<file path="src/rtl/alu_arbiter.sv">
// Round-robin arbiter that shares one combinational ALU among NUM_REQ requesters.
// Operands and control are registered onto the ALU; the result returns through a per-requester handshake.
module alu_arbiter #(
    parameter int NUM_REQ    = 4,
    parameter int DATA_WIDTH = 64
) (
    input  logic                          clk,
    input  logic                          rst_n,
    input  logic [NUM_REQ-1:0]            req_valid,
    output logic [NUM_REQ-1:0]            req_ready,
    input  logic [NUM_REQ*DATA_WIDTH-1:0] req_data_1,
    input  logic [NUM_REQ*DATA_WIDTH-1:0] req_data_2,
    input  logic [NUM_REQ*4-1:0]          req_control,
    output logic [NUM_REQ-1:0]            rsp_valid,
    input  logic [NUM_REQ-1:0]            rsp_ready,
    output logic [DATA_WIDTH-1:0]         rsp_result,
    output logic                          rsp_error,
    output logic [DATA_WIDTH-1:0]         alu_data_1,
    output logic [DATA_WIDTH-1:0]         alu_data_2,
    output logic [3:0]                    alu_control,
    input  logic [DATA_WIDTH-1:0]         alu_result
);

    localparam int IDX_W = (NUM_REQ > 1) ? $clog2(NUM_REQ) : 1;
    localparam logic [3:0] CTRL_NOP = 4'b1111;
    localparam logic [IDX_W-1:0] LAST_RST = IDX_W'(NUM_REQ - 1);
    localparam logic [NUM_REQ-1:0] ONE_HOT_0 = {{(NUM_REQ-1){1'b0}}, 1'b1};

    typedef enum logic [1:0] {
        ST_IDLE = 2'd0,
        ST_EXEC = 2'd1,
        ST_RESP = 2'd2
    } state_t;

    function automatic logic code_legal(input logic [3:0] code);
        case (code)
            4'b0000, 4'b0001, 4'b0010, 4'b0110: code_legal = 1'b1;
            default:                            code_legal = 1'b0;
        endcase
    endfunction

    state_t                  state_r;
    state_t                  state_s;
    logic [IDX_W-1:0]        last_grant_r;
    logic [IDX_W-1:0]        owner_r;
    logic                    err_r;
    logic [DATA_WIDTH-1:0]   alu_data_1_r;
    logic [DATA_WIDTH-1:0]   alu_data_2_r;
    logic [3:0]              alu_control_r;
    logic [NUM_REQ-1:0]      rsp_valid_r;
    logic [DATA_WIDTH-1:0]   rsp_result_r;
    logic                    rsp_error_r;

    logic [DATA_WIDTH-1:0]   d1_arr_s [NUM_REQ];
    logic [DATA_WIDTH-1:0]   d2_arr_s [NUM_REQ];
    logic [3:0]              ctrl_arr_s [NUM_REQ];
    logic                    win_found_s;
    logic [IDX_W-1:0]        win_idx_s;
    logic [IDX_W-1:0]        cand_s;
    logic [NUM_REQ-1:0]      grant_s;
    logic                    fire_s;
    logic [3:0]              win_code_s;

    for (genvar g = 0; g < NUM_REQ; g++) begin : g_unpack
        assign d1_arr_s[g]   = req_data_1[g*DATA_WIDTH +: DATA_WIDTH];
        assign d2_arr_s[g]   = req_data_2[g*DATA_WIDTH +: DATA_WIDTH];
        assign ctrl_arr_s[g] = req_control[g*4 +: 4];
    end

    // Round-robin winner search; walking offsets downwards lets the nearest valid requester after last_grant win.
    always_comb begin
        win_found_s = |req_valid;
        win_idx_s   = {IDX_W{1'b0}};
        cand_s      = {IDX_W{1'b0}};
        for (int k = NUM_REQ; k >= 1; k--) begin
            cand_s    = IDX_W'((int'(last_grant_r) + k) % NUM_REQ);
            win_idx_s = req_valid[cand_s] ? cand_s : win_idx_s;
        end
    end

    // Grant is only offered while idle, one-hot on the winner.
    always_comb begin
        grant_s    = ONE_HOT_0 << win_idx_s;
        fire_s     = (state_r == ST_IDLE) && win_found_s;
        win_code_s = ctrl_arr_s[win_idx_s];
        if (fire_s) begin
            req_ready = grant_s;
        end else begin
            req_ready = {NUM_REQ{1'b0}};
        end
    end

    // Next-state logic for the issue / execute / respond sequence.
    always_comb begin
        state_s = state_r;
        case (state_r)
            ST_IDLE: begin
                if (fire_s) state_s = ST_EXEC;
                else        state_s = ST_IDLE;
            end
            ST_EXEC: state_s = ST_RESP;
            ST_RESP: begin
                if (rsp_ready[owner_r]) state_s = ST_IDLE;
                else                    state_s = ST_RESP;
            end
            default: state_s = ST_IDLE;
        endcase
    end

    // State register.
    always_ff @(posedge clk or negedge rst_n) begin
        if (!rst_n) begin
            state_r <= ST_IDLE;
        end else begin
            state_r <= state_s;
        end
    end

    // Datapath: issue onto the ALU, capture the result, then hold the response until it is taken.
    always_ff @(posedge clk or negedge rst_n) begin
        if (!rst_n) begin
            last_grant_r  <= LAST_RST;
            owner_r       <= {IDX_W{1'b0}};
            err_r         <= 1'b0;
            alu_data_1_r  <= {DATA_WIDTH{1'b0}};
            alu_data_2_r  <= {DATA_WIDTH{1'b0}};
            alu_control_r <= CTRL_NOP;
            rsp_valid_r   <= {NUM_REQ{1'b0}};
            rsp_result_r  <= {DATA_WIDTH{1'b0}};
            rsp_error_r   <= 1'b0;
        end else begin
            case (state_r)
                ST_IDLE: begin
                    if (fire_s) begin
                        alu_data_1_r <= d1_arr_s[win_idx_s];
                        alu_data_2_r <= d2_arr_s[win_idx_s];
                        owner_r      <= win_idx_s;
                        // An illegal code never reaches the ALU, which therefore sees no transition.
                        if (code_legal(win_code_s)) begin
                            alu_control_r <= win_code_s;
                            err_r         <= 1'b0;
                        end else begin
                            alu_control_r <= CTRL_NOP;
                            err_r         <= 1'b1;
                        end
                    end
                end
                ST_EXEC: begin
                    rsp_result_r  <= err_r ? {DATA_WIDTH{1'b0}} : alu_result;
                    rsp_error_r   <= err_r;
                    rsp_valid_r   <= ONE_HOT_0 << owner_r;
                    alu_control_r <= CTRL_NOP;
                end
                ST_RESP: begin
                    if (rsp_ready[owner_r]) begin
                        last_grant_r <= owner_r;
                        rsp_valid_r  <= {NUM_REQ{1'b0}};
                        rsp_error_r  <= 1'b0;
                    end
                end
                default: begin
                    alu_control_r <= CTRL_NOP;
                end
            endcase
        end
    end

    assign alu_data_1  = alu_data_1_r;
    assign alu_data_2  = alu_data_2_r;
    assign alu_control = alu_control_r;
    assign rsp_valid   = rsp_valid_r;
    assign rsp_result  = rsp_result_r;
    assign rsp_error   = rsp_error_r;

endmodule

</file>
<file path="config.mk">
export PLATFORM = asap7
export DESIGN_NAME = alu_arbiter
export DESIGN_NICKNAME = d
export VERILOG_FILES = /design/src/rtl/alu_arbiter.sv
export SDC_FILE = /design/constraint.sdc
export NUM_CORES = 1
export LEC_CHECK = 0
export ABC_AREA = 1
export BUFFER_PORTS_ARGS = -buffer_cell BUFx2_ASAP7_75t_R
export CAP_MARGIN = 20
export CORE_AREA = 1 1 27 27.2
export CORNER = BC
export DETAILED_ROUTE_END_ITERATION = 8
export DIE_AREA = 0 0 28 28.2
export PLACE_DENSITY = 0.6
export RECOVER_POWER = 100
export SYNTH_ARGS = -nofsm -noshare
export SYNTH_HDL_FRONTEND = slang
export SYNTH_SLANG_ARGS = --single-unit
</file>
<file path="constraint.sdc">
# times in ps, capacitances in fF
create_clock -name clk -period 730 [get_ports clk]
set_clock_uncertainty 15 [all_clocks]
set_input_delay 0 -clock clk [delete_from_list [all_inputs] [get_ports clk]]
set_output_delay 0 -clock clk [all_outputs]
set_load 1 [all_outputs]
</file>
==> results of run 1 <==
cells in the final DEF, fill, tap and decap left out, types with 2 or more instances in the layout:
master / n
AND2x2: 6
INVx2: 2
BUFx16f: 12
NOR2x1: 29
DFFASRHQNx1: 208
BUFx12: 2
BUFx2: 1971
TIEHIx1: 208
AND3x1: 67
BUFx8: 6
NAND3x1: 69
BUFx6f: 4
AO22x1: 6
AO21x1: 72
INVx5: 3
NAND2x1: 88
INVx1: 225
AOI21x1: 17
OA21x2: 242
BUFx3: 7
AOI22x1: 136
OAI21x1: 147
worst min-delay path, cell delays in order:
cell and delay, ps:
BUFx2 10, OA21x2 16, OAI21x1 10, OAI21x1 6
power by group through the flow:
stage	logic, mW	registers [mW]	clock network, mW
2_1_floorplan	2.65	0.859	0
3_3_place_gp	3.14	0.876	0
3_5_place_dp	3.16	0.876	0
4_1_cts	3.57	0.868	0.383
5_1_grt	4.76	0.882	0.394
6_report	4.59	0.873	0.379
cells by family after synthesis:
group | synth area share
XOR/XNOR | 0.001691
AND/OR/NAND/NOR | 0.1426
buffers and inverters | 0.09992
other | 0.0002206
AO/OA/AOI/OAI | 0.3579
flip-flops | 0.3976
layer usage:
layer	share of wire	up-vias	wire, um
M1	-	8854	-
M2	0.29	12330	2512
M3	0.47	2413	4017
M4	0.18	467	1568
M5	0.057	2	490
M6	0	0	0
M7	0	-	0
stage by stage:
stage | util | hold slack, ps | total power [mW] | setup slack [ps] | cells
finish | 0.5276 | -49.52 | 5.846 | 76.64 | 3778
global route | 0.5276 | -51.54 | 6.040 | 60.72 | 3778
CTS | 0.4599 | -60.24 | 4.821 | 167.1 | 3147
detailed placement | 0.3943 | -0.9549 | 4.040 | 202.6 | 2596
global placement | 0.3943 | -1.463 | 4.013 | 211.8 | 2596
floorplan | - | -40.79 | 3.509 | 422.4 | 1645
what timing repair did:
item,in CTS,in global routing
endpoints found under the hold margin,270,209
hold buffers,527,630
resized for setup,0,0
registers in the layout, summed over array words and instances (netlist names):
register and flops:
alu_control 4, alu_data_1 64, alu_data_2 64, err_r 1, last_grant_r 2, owner_r 2
rsp_error 1, rsp_result 64, rsp_valid 4, state_r 2
cell type report:
class / count / share of cell area
clock buffer: 20 / 0.01511
clock inverter: 4 / 0.001108
inverter: 227 / 0.02804
multi-input combinational: 887 / 0.2802
sequential: 208 / 0.2220
tap: 241 / 0.01979
tie: 208 / 0.02561
timing repair buffer: 1983 / 0.4082
path summary, 6_finish.rpt:
path,slack (ps),endpoint,cells after the start
setup / recovery,77,alu_data_2[63],17
hold / removal,-50,alu_data_1[61],4
setup reg to reg,77,alu_data_2[63],17
hold reg to reg,23,alu_data_1[6],1
max in group asynchronous,471,alu_control[3],7
min in group asynchronous,-5,alu_data_2[41],6
==> metrics.cfg, run 1 <==
[outcome]
status=complete, but fails checks
violations=negative hold slack, max-capacitance violations, max-slew violations

[final_layout]
finalInstanceArea_um2=355.2
diodes=0
final_nets=4131
regArea_um2=78.85
fill_cells=3016
multi_input_area_um2=99.51
area_delta_synth_final_pct=79.11
drive_gt1_frac=0.6395

[placed_design]
dp.final_hpwl_um=5779
place.gp.congestion=0.6068
placed_area_um2=265.5
port_buffers=806

[synthesis]
netlist_area_um2=198.3
yosysWarnings=1
yosysTopAreaCell=DFFASRHQNx1
synth_cells=1438
yosysMostFrequentCell=OA21x2
yosysUniqueCellTypes=25
synth_top_area_frac=0.3976
syn_avg_cell_area_um2=0.1379
seq_area_frac_synth=0.3976
synth_common_cells=OA21x2, INVx1, DFFASRHQNx1
ys_async_sr_fraction=1.000
synth.area.top_cells=DFFASRHQNx1, OA21x2, AOI22x1
synthFlopType=DFFASRHQNx1
ys_ff_latch=208

[power_and_ir_drop]
p_seq_frac=0.149
p_int_mw=3.492
switching_share=0.4026
powerDensity_nw_per_um2=16460
p_comb_frac=0.786
p_sw_mw=2.354
ir_worst_vdd_uv=7727
p_clk_frac=0.065
leakagePower_nw=193.3

[timing]
setup_violations=0
setup_tns_ps=0
slew_viol_final=133
tightest_slew_ps=428.5
rsz0062_at_grt=no
fin_crit_sh=0.8950
fmaxAchievable_mhz=1531
fin_hold_ws_ps=-49.52
relSlewSlack=-0.3391
hold_viol=205
period_minus_slack_ps=653.4

[die]
die_area_um2=789.6
start_util=0.2945
pin_count=807
die_x_um=28
die_y_um=28.20
num_rows=96
core_um2=673.2

[global_routing]
gr-usage-m3=0.2121
grt_busiest_layer=M2
groute.usage.overall=0.1124
grt_pass1_wl_um=11310
grtUsagem4=0.07650
overflow=0
grt_use_m2=0.2309
grt_max_degree=102
grt_pass1_vias=19630

[clock_network]
numCtsBuffers=14
ctsHtreeMaxLevel=1
root_buffer=BUFx8
path_clk_slew_ps=14
tritoncts=done
cts_max_path_buffers=3
clock_sinks=208
cts_setup_buffers=0
clock_latency_ps=64

[critical_path]
critPathSlowestCell=DFFASRHQNx1
cp-start-kind=flip-flop
cp_top_family=buffers and inverters
endpoint_kind=flip-flop
cp_slowest_stage_delay_ps=85
crit_chain=INVx1 -> NAND2x1 -> AOI21x1 -> NOR2x1 -> INVx1 -> OAI21x1 -> NAND2x1 -> NAND2x1 -> INVx2 -> AND3x2 -> BUFx6f -> AOI22x1 -> BUFx2 -> NAND3x1 -> BUFx2 -> BUFx2 -> BUFx2
crit_required_ps=766
crit_buf_inv=8
critPathLaunch=last_grant_r[0]
crit_top_cell=BUFx2
critical_path_class=reg -> reg
cp_max_fo=50
cp.arrival_ps=689
r2r_start=last_grant_r[0]

[route]
vias=24070
drtIter0Drc=490
wirelength_um=8589
drt_pass1_iterations=5
vias_per_cell=6.371
ant_nets=0
drc=0
routedWlPerCell_um=2.273

[run]
drv_cap=2

[hold_path]
hold_path.class=in -> reg
worstHoldStart=req_data_1[125]

Power figures use the tool's default switching activity.
==> inputs of run 2 (changes only) <==
--- a/config.mk
+++ b/config.mk
@@ -8,11 +8,11 @@
 export ABC_AREA = 1
 export BUFFER_PORTS_ARGS = -buffer_cell BUFx2_ASAP7_75t_R
 export CAP_MARGIN = 20
-export CORE_AREA = 1 1 27 27.2
+export CORE_AREA = 1 1 26.4 26.6
 export CORNER = BC
 export DETAILED_ROUTE_END_ITERATION = 8
-export DIE_AREA = 0 0 28 28.2
-export PLACE_DENSITY = 0.6
+export DIE_AREA = 0 0 27.4 27.6
+export PLACE_DENSITY = 0.62
 export RECOVER_POWER = 100
 export SYNTH_ARGS = -nofsm -noshare
 export SYNTH_HDL_FRONTEND = slang
==> run 2 against run 1 <==
The run still ends with negative hold slack, max-capacitance violations, max-slew violations unresolved. Cell count fell by 0.19%. Via count rose by 0.64%. Sequential power barely moved. Clock-buffer cell count fell by 1. First-iteration DRC count fell by 19%. Maximum frequency fell by 8.2%. Die area fell by 4.2%. Final area barely moved. Global-route usage rose by 0.40 points.
==> metrics.cfg, run 2 (same netlist as run 1, synthesis figures left out) <==
[outcome]
status=complete, but fails checks
violations=negative hold slack, max-capacitance violations, max-slew violations

[power_and_ir_drop]
total_power_mw=5.882  ; +0.63%
leakagePower_nw=193.9  ; +0.28%
powerDensity_nw_per_um2=16570  ; +0.70%
ir_worst_vdd_uv=6681  ; -14%

[final_layout]
final_nets=4129  ; -0.048%
drive_gt1_frac=0.6399  ; about the same
diodes=0  ; unchanged
final_cell_mix=BUFx2, OA21x2, INVx1
area_delta_synth_final_pct=78.99  ; about the same
layout_commonest_cell=BUFx2

[hold_path]
worstHoldStart=req_data_2[67]
holdPathStages=4  ; unchanged
whs_endpoint=alu_data_2[3]
hold_path.class=in -> reg

[timing]
setup_tns_ps=0  ; unchanged
fin_hold_ws_ps=-49.41  ; +0.1070 ps
period_minus_slack_ps=711.4  ; +58.03 ps
fmaxAchievable_mhz=1406  ; -8.2%
slew_viol_final=164  ; +23%
tightest_slew_ps=512.7  ; +84.22 ps
relSlewSlack=-0.6023  ; -0.2632
setup_violations=0  ; unchanged
hold_viol=197  ; -3.9%
fin_crit_sh=0.9745  ; +0.07949
rsz0062_at_grt=no

[critical_path]
cp_max_fo=85  ; +70%
crit_chain=INVx1 -> NAND2x1 -> AOI21x1 -> NOR2x1 -> INVx1 -> OAI21x1 -> NAND2x1 -> NAND2x2 -> INVx2 -> BUFx6f -> BUFx16f -> AND3x2 -> BUFx6f -> AOI22x1 -> BUFx2 -> NAND3x1 -> BUFx2 -> BUFx2 -> BUFx2
r2r_setup_slack_ps=19  ; -58 ps
critical_path_class=reg -> reg
endpoint_kind=flip-flop
cp.arrival_ps=744  ; +55 ps
cp_slowest_stage_delay_ps=85  ; about the same
r2r.worst_path.cells=19  ; +2
r2r_start=last_grant_r[0]
cp-start-kind=flip-flop
critPathSlowestCell=DFFASRHQNx1
r2r_end=alu_data_2[30]
crit_required_ps=763  ; -3 ps
crit_top_cell=BUFx2

[global_routing]
grt_pass1_wl_um=11250  ; -0.55%
grt_max_degree=122  ; +20%
groute.usage.overall=0.1164  ; +0.004039
grt_pass1_vias=19670  ; +0.23%
overflow=0  ; unchanged

[route]
dr_wl_m4_um=1543  ; -1.6%
vias=24230  ; +0.64%
drtIter0Drc=398  ; -19%
wl_m2_um=2437  ; -3.0%
drc=0  ; unchanged
vias_per_cell=6.424  ; +0.83%
drt_pass1_iterations=4  ; -1
wirelength_um=8590  ; about the same
wl_m3_um=4060  ; +1.1%
routedWlPerCell_um=2.278  ; +0.20%
ant_nets=0  ; unchanged

[placed_design]
dp.final_hpwl_um=5613  ; -2.9%
port_buffers=806  ; unchanged
place.gp.congestion=0.6132  ; +1.1%

[clock_network]
cts_max_path_buffers=3  ; unchanged
ctsHtreeMaxLevel=1  ; unchanged
tritoncts=done
clock_sinks=208  ; unchanged
cts_resized=0  ; unchanged
root_buffer=BUFx8
clock_latency_ps=65  ; about the same
numCtsBuffers=14  ; unchanged
path_clk_slew_ps=14  ; about the same

[die]
die_x_um=27.40  ; -2.1%
die_area_um2=756.2  ; -4.2%
core_um2=642.8  ; -4.5%
die_y_um=27.60  ; -2.1%
num_rows=94  ; -2.1%
start_util=0.3085  ; +0.01396
pin_count=807  ; unchanged

[run]
drv_cap=3  ; +1

==> run 2: final cells by class <==
type	instances	area (um^2)
inverters	227	9.958
repair buffers	1981	145.2
multi-input cells	887	99.58
well taps	236	6.882
tie cells	208	9.098
flip-flops and latches	208	78.85
clock buffers	19	4.986
clock inverters	5	0.4082
fillers	2846	287.8
==> run 2: worst max-delay path by stage <==
stage	start	end	slack (ps)	depth (start not counted)
floorplan	last_grant_r[0]	alu_data_2[43]	422	15
detailed placement	last_grant_r[0]	alu_data_1[47]	147	14
finish	last_grant_r[0]	alu_data_2[30]	19	19
global route	last_grant_r[0]	alu_data_2[30]	9	19
CTS	last_grant_r[0]	alu_data_1[53]	113	16
global placement	last_grant_r[0]	alu_data_1[34]	164	14
==> run 2: critical path: cells and delay by family, from the launching register on <==
family,cells,cell delay (ps)
AO/OA/AOI/OAI,3,45
buffers and inverters,10,226
flip-flops,1,85
AND/OR/NAND/NOR,6,183
==> run 2: where the power goes <==
part           leakage, nW  internal [mW]  switching (mW)
combinational          165           2.58            2.07
sequential            23.3          0.761           0.113
clock                 5.21          0.194           0.166
==> run 2: what timing repair did <==
item	4_1_cts	5_1_grt
endpoints found under the hold margin	290	290
hold buffers	527	631
setup buffers	0	0
==> run 2: metal layers <==
metal / part of all wire / GRT usage / up-vias
M1: - / - / 8851
M6: 0.0012 / 0 / 0
M3: 0.47 / 0.2249 / 2491
M4: 0.18 / 0.07236 / 528
M2: 0.28 / 0.2358 / 12340
M5: 0.063 / 0.04124 / 16
M7: 0 / 0 / -
==> run 2: per-stage QoR <==
step	area [um^2]	hold slack [ps]	setup slack (ps)	std cells	util
2_1_floorplan	207.4	-40.79	422.4	1645	-
5_1_grt	355.0	-53.71	8.952	3771	0.5522
3_3_place_gp	265.2	-1.527	164.0	2588	0.4126
6_report	355.0	-49.41	18.61	3771	0.5522
3_5_place_dp	265.2	-1.137	147.4	2588	0.4126
4_1_cts	309.0	-58.56	113.4	3139	0.4807
==> inputs of run 3 (changes only) <==
--- a/config.mk
+++ b/config.mk
@@ -8,11 +8,11 @@
 export ABC_AREA = 1
 export BUFFER_PORTS_ARGS = -buffer_cell BUFx2_ASAP7_75t_R
 export CAP_MARGIN = 20
-export CORE_AREA = 1 1 26.4 26.6
+export CORE_AREA = 1 1 26.9 27.1
 export CORNER = BC
 export DETAILED_ROUTE_END_ITERATION = 8
-export DIE_AREA = 0 0 27.4 27.6
-export PLACE_DENSITY = 0.62
+export DIE_AREA = 0 0 27.9 28.1
+export PLACE_DENSITY = 0.61
 export RECOVER_POWER = 100
 export SYNTH_ARGS = -nofsm -noshare
 export SYNTH_HDL_FRONTEND = slang
==> constraint.sdc (replaced) <==
# times in ps, capacitances in fF
create_clock -name clk -period 760 [get_ports clk]
set_clock_uncertainty 15 [all_clocks]
set_input_delay 0 -clock clk [delete_from_list [all_inputs] [get_ports clk]]
set_output_delay 0 -clock clk [all_outputs]
set_load 10 [all_outputs]
==> run 3 against run 2 <==
The flow still finishes with violations (negative hold slack, max-capacitance violations, max-slew violations). Final area shrank 0.14%. First-iteration DRC count fell by 12%. Global-route usage decreased by 0.24 points. Sequential power fell by 4.0%. Sequential share of layout area is essentially flat. Non-clock buffer count up 1. Die area rose by 3.7%. Worst hold slack lost 0.29 ps. Total power rose by 7.8%. Setup slack improved by 91 ps. Sequential cell count is the same. Largest cell class unchanged.
==> metrics.cfg, run 3 (same netlist as run 1, synthesis figures left out) <==
[critical_path]
cp-start-kind=flip-flop
cp.arrival_ps=635  ; -109 ps
critical_path_class=reg -> out
cp_max_fo=27  ; -68%
critPathLaunch=last_grant_r[0]
crit_top_cell=NAND2x1
crit_chain=INVx1 -> NAND2x1 -> AOI21x1 -> NOR2x1 -> INVx1 -> OAI21x1 -> NAND2x1 -> NAND2x1 -> INVx2 -> AND3x2 -> BUFx2 -> BUFx2
r2r.worst_path.cells=16  ; -3
endpoint_kind=output port
r2r_end=alu_data_1[20]
crit_required_ps=745  ; -18 ps
critPathSlowestCell=DFFASRHQNx1
cp_slowest_stage_delay_ps=83  ; -2 ps
r2r_start=last_grant_r[0]
r2r_setup_slack_ps=114  ; +96 ps

[global_routing]
grt_pass1_wl_um=11300  ; +0.45%
overflow=0  ; unchanged
grt_max_degree=110  ; -9.8%
grt_pass1_vias=19550  ; -0.60%
groute.usage.overall=0.1140  ; -0.002358

[hold_path]
whs_endpoint=alu_data_1[32]
hold_path.class=in -> reg
holdPathStages=4  ; unchanged
worstHoldStart=req_data_1[96]

[final_layout]
diodes=0  ; unchanged
final_cell_mix=BUFx2, OA21x2, INVx1
layout_commonest_cell=BUFx2
utilization=0.5287  ; -0.02353
area_delta_synth_final_pct=78.74
finalInstanceArea_um2=354.5  ; -0.14%
drive_gt1_frac=0.6394  ; about the same
final_nets=4130  ; +0.024%

[timing]
tightest_slew_ps=375.8  ; -136.9 ps
fin_hold_ws_ps=-49.70  ; -0.2938 ps
fmaxAchievable_mhz=1538
setup_tns_ps=0  ; unchanged
hold_viol=202  ; +2.5%
rsz0062_at_grt=no
fin_crit_sh=0.8554
period_minus_slack_ps=650.1
setup_violations=0  ; unchanged
slew_viol_final=100  ; -39%
relSlewSlack=-0.1745  ; +0.4277

[die]
die_x_um=27.90  ; +1.8%
die_y_um=28.10  ; +1.8%
start_util=0.2958  ; -0.01273
num_rows=96  ; +2.1%
pin_count=807  ; unchanged
die_area_um2=784.0  ; +3.7%
core_um2=670.4  ; +4.3%

[power_and_ir_drop]
powerDensity_nw_per_um2=17890  ; +8.0%
leakagePower_nw=192.5  ; -0.69%
ir_worst_vdd_uv=8225  ; +23%

[clock_network]
path_clk_slew_ps=14  ; about the same
clock_latency_ps=64  ; about the same
cts_resized=0  ; unchanged
root_buffer=BUFx8
clock_sinks=208  ; unchanged
tritoncts=done
ctsHtreeMaxLevel=1  ; unchanged
cts_max_path_buffers=3  ; unchanged
numCtsBuffers=14  ; unchanged

[route]
drc=0  ; unchanged
drt_pass1_iterations=4  ; unchanged
vias=24340  ; +0.46%
dr_wl_m4_um=1659  ; +7.5%
wl_m2_um=2428  ; -0.37%
ant_nets=0  ; unchanged
routedWlPerCell_um=2.332  ; +2.4%
vias_per_cell=6.443  ; +0.30%
drtIter0Drc=350  ; -12%
wl_m3_um=4081  ; +0.52%
wirelength_um=8809  ; +2.5%

[outcome]
violations=negative hold slack, max-capacitance violations, max-slew violations
status=complete, but fails checks

[placed_design]
place.gp.congestion=0.5991  ; -2.3%
port_buffers=806  ; unchanged
placed_area_um2=265.4  ; about the same
dp.final_hpwl_um=5813  ; +3.6%

[run]
drv_cap=1  ; -2

run 3: cell count changes in the layout (fill, tap and decap cells not counted), sizes merged:
cell and change:
INV +1
run 3: final cells by class:
cell class                      count  area [um^2]
Fill cell                        3028        316.0
Timing Repair Buffer             1982        144.8
Multi-Input combinational cell    887        99.51
Sequential cell                   208        78.85
Inverter                          227        9.958
Tie cell                          208        9.098
Tap cell                          241        7.028
Clock buffer                       18        4.753
Clock inverter                      6       0.4957
run 3: through the flow:
step | hold slack, ps | cells | setup WS, ps | total power, mW
CTS | -58.08 | 3145 | 181.9 | 5.309
floorplan | -40.79 | 1645 | 443.8 | 4.052
global route | -51.22 | 3777 | 81.61 | 6.518
finish | -49.70 | 3777 | 109.9 | 6.341
global placement | -1.496 | 2596 | 251.3 | 4.562
detailed placement | -1.078 | 2596 | 243.6 | 4.586
run 3: worst max-delay path: cells and delay by family (launching register included):
| family | cells | cell delay (ps) |
|---|---|---|
| and+or+nand+nor | 5 | 197 |
| AOI/OAI and AO/OA | 2 | 30 |
| buffers and inverters | 5 | 221 |
| DFF | 1 | 83 |
run 3: power by group:
group | internal [mW] | switching, mW
Clock | 0.178 | 0.159
Combinational | 2.49 | 2.67
Sequential | 0.730 | 0.109
run 3: worst max-delay path by stage:
| stage | to | cells after the start |
|---|---|---|
| 2_1_floorplan | alu_data_2[31] | 12 |
| 3_3_place_gp | alu_data_2[47] | 13 |
| 3_5_place_dp | alu_data_2[47] | 13 |
| 4_1_cts | req_ready[2] | 12 |
| 5_1_grt | req_ready[0] | 12 |
| 6_report | req_ready[0] | 12 |
run 3: timing repair:
item | in CTS | in global routing
hold endpoints to repair | 285 | 222
hold buffers | 525 | 631
setup buffers | 0 | 0
run 3: routing by layer:
layer | global-route usage | vias to the layer above | share of wire
M4 | 0.07093 | 532 | 0.19
M3 | 0.2200 | 2501 | 0.46
M2 | 0.2265 | 12430 | 0.28
M5 | 0.04609 | 16 | 0.070
M7 | 0 | - | 0.00079
M6 | 0 | 4 | 0.0012
M1 | - | 8852 | -
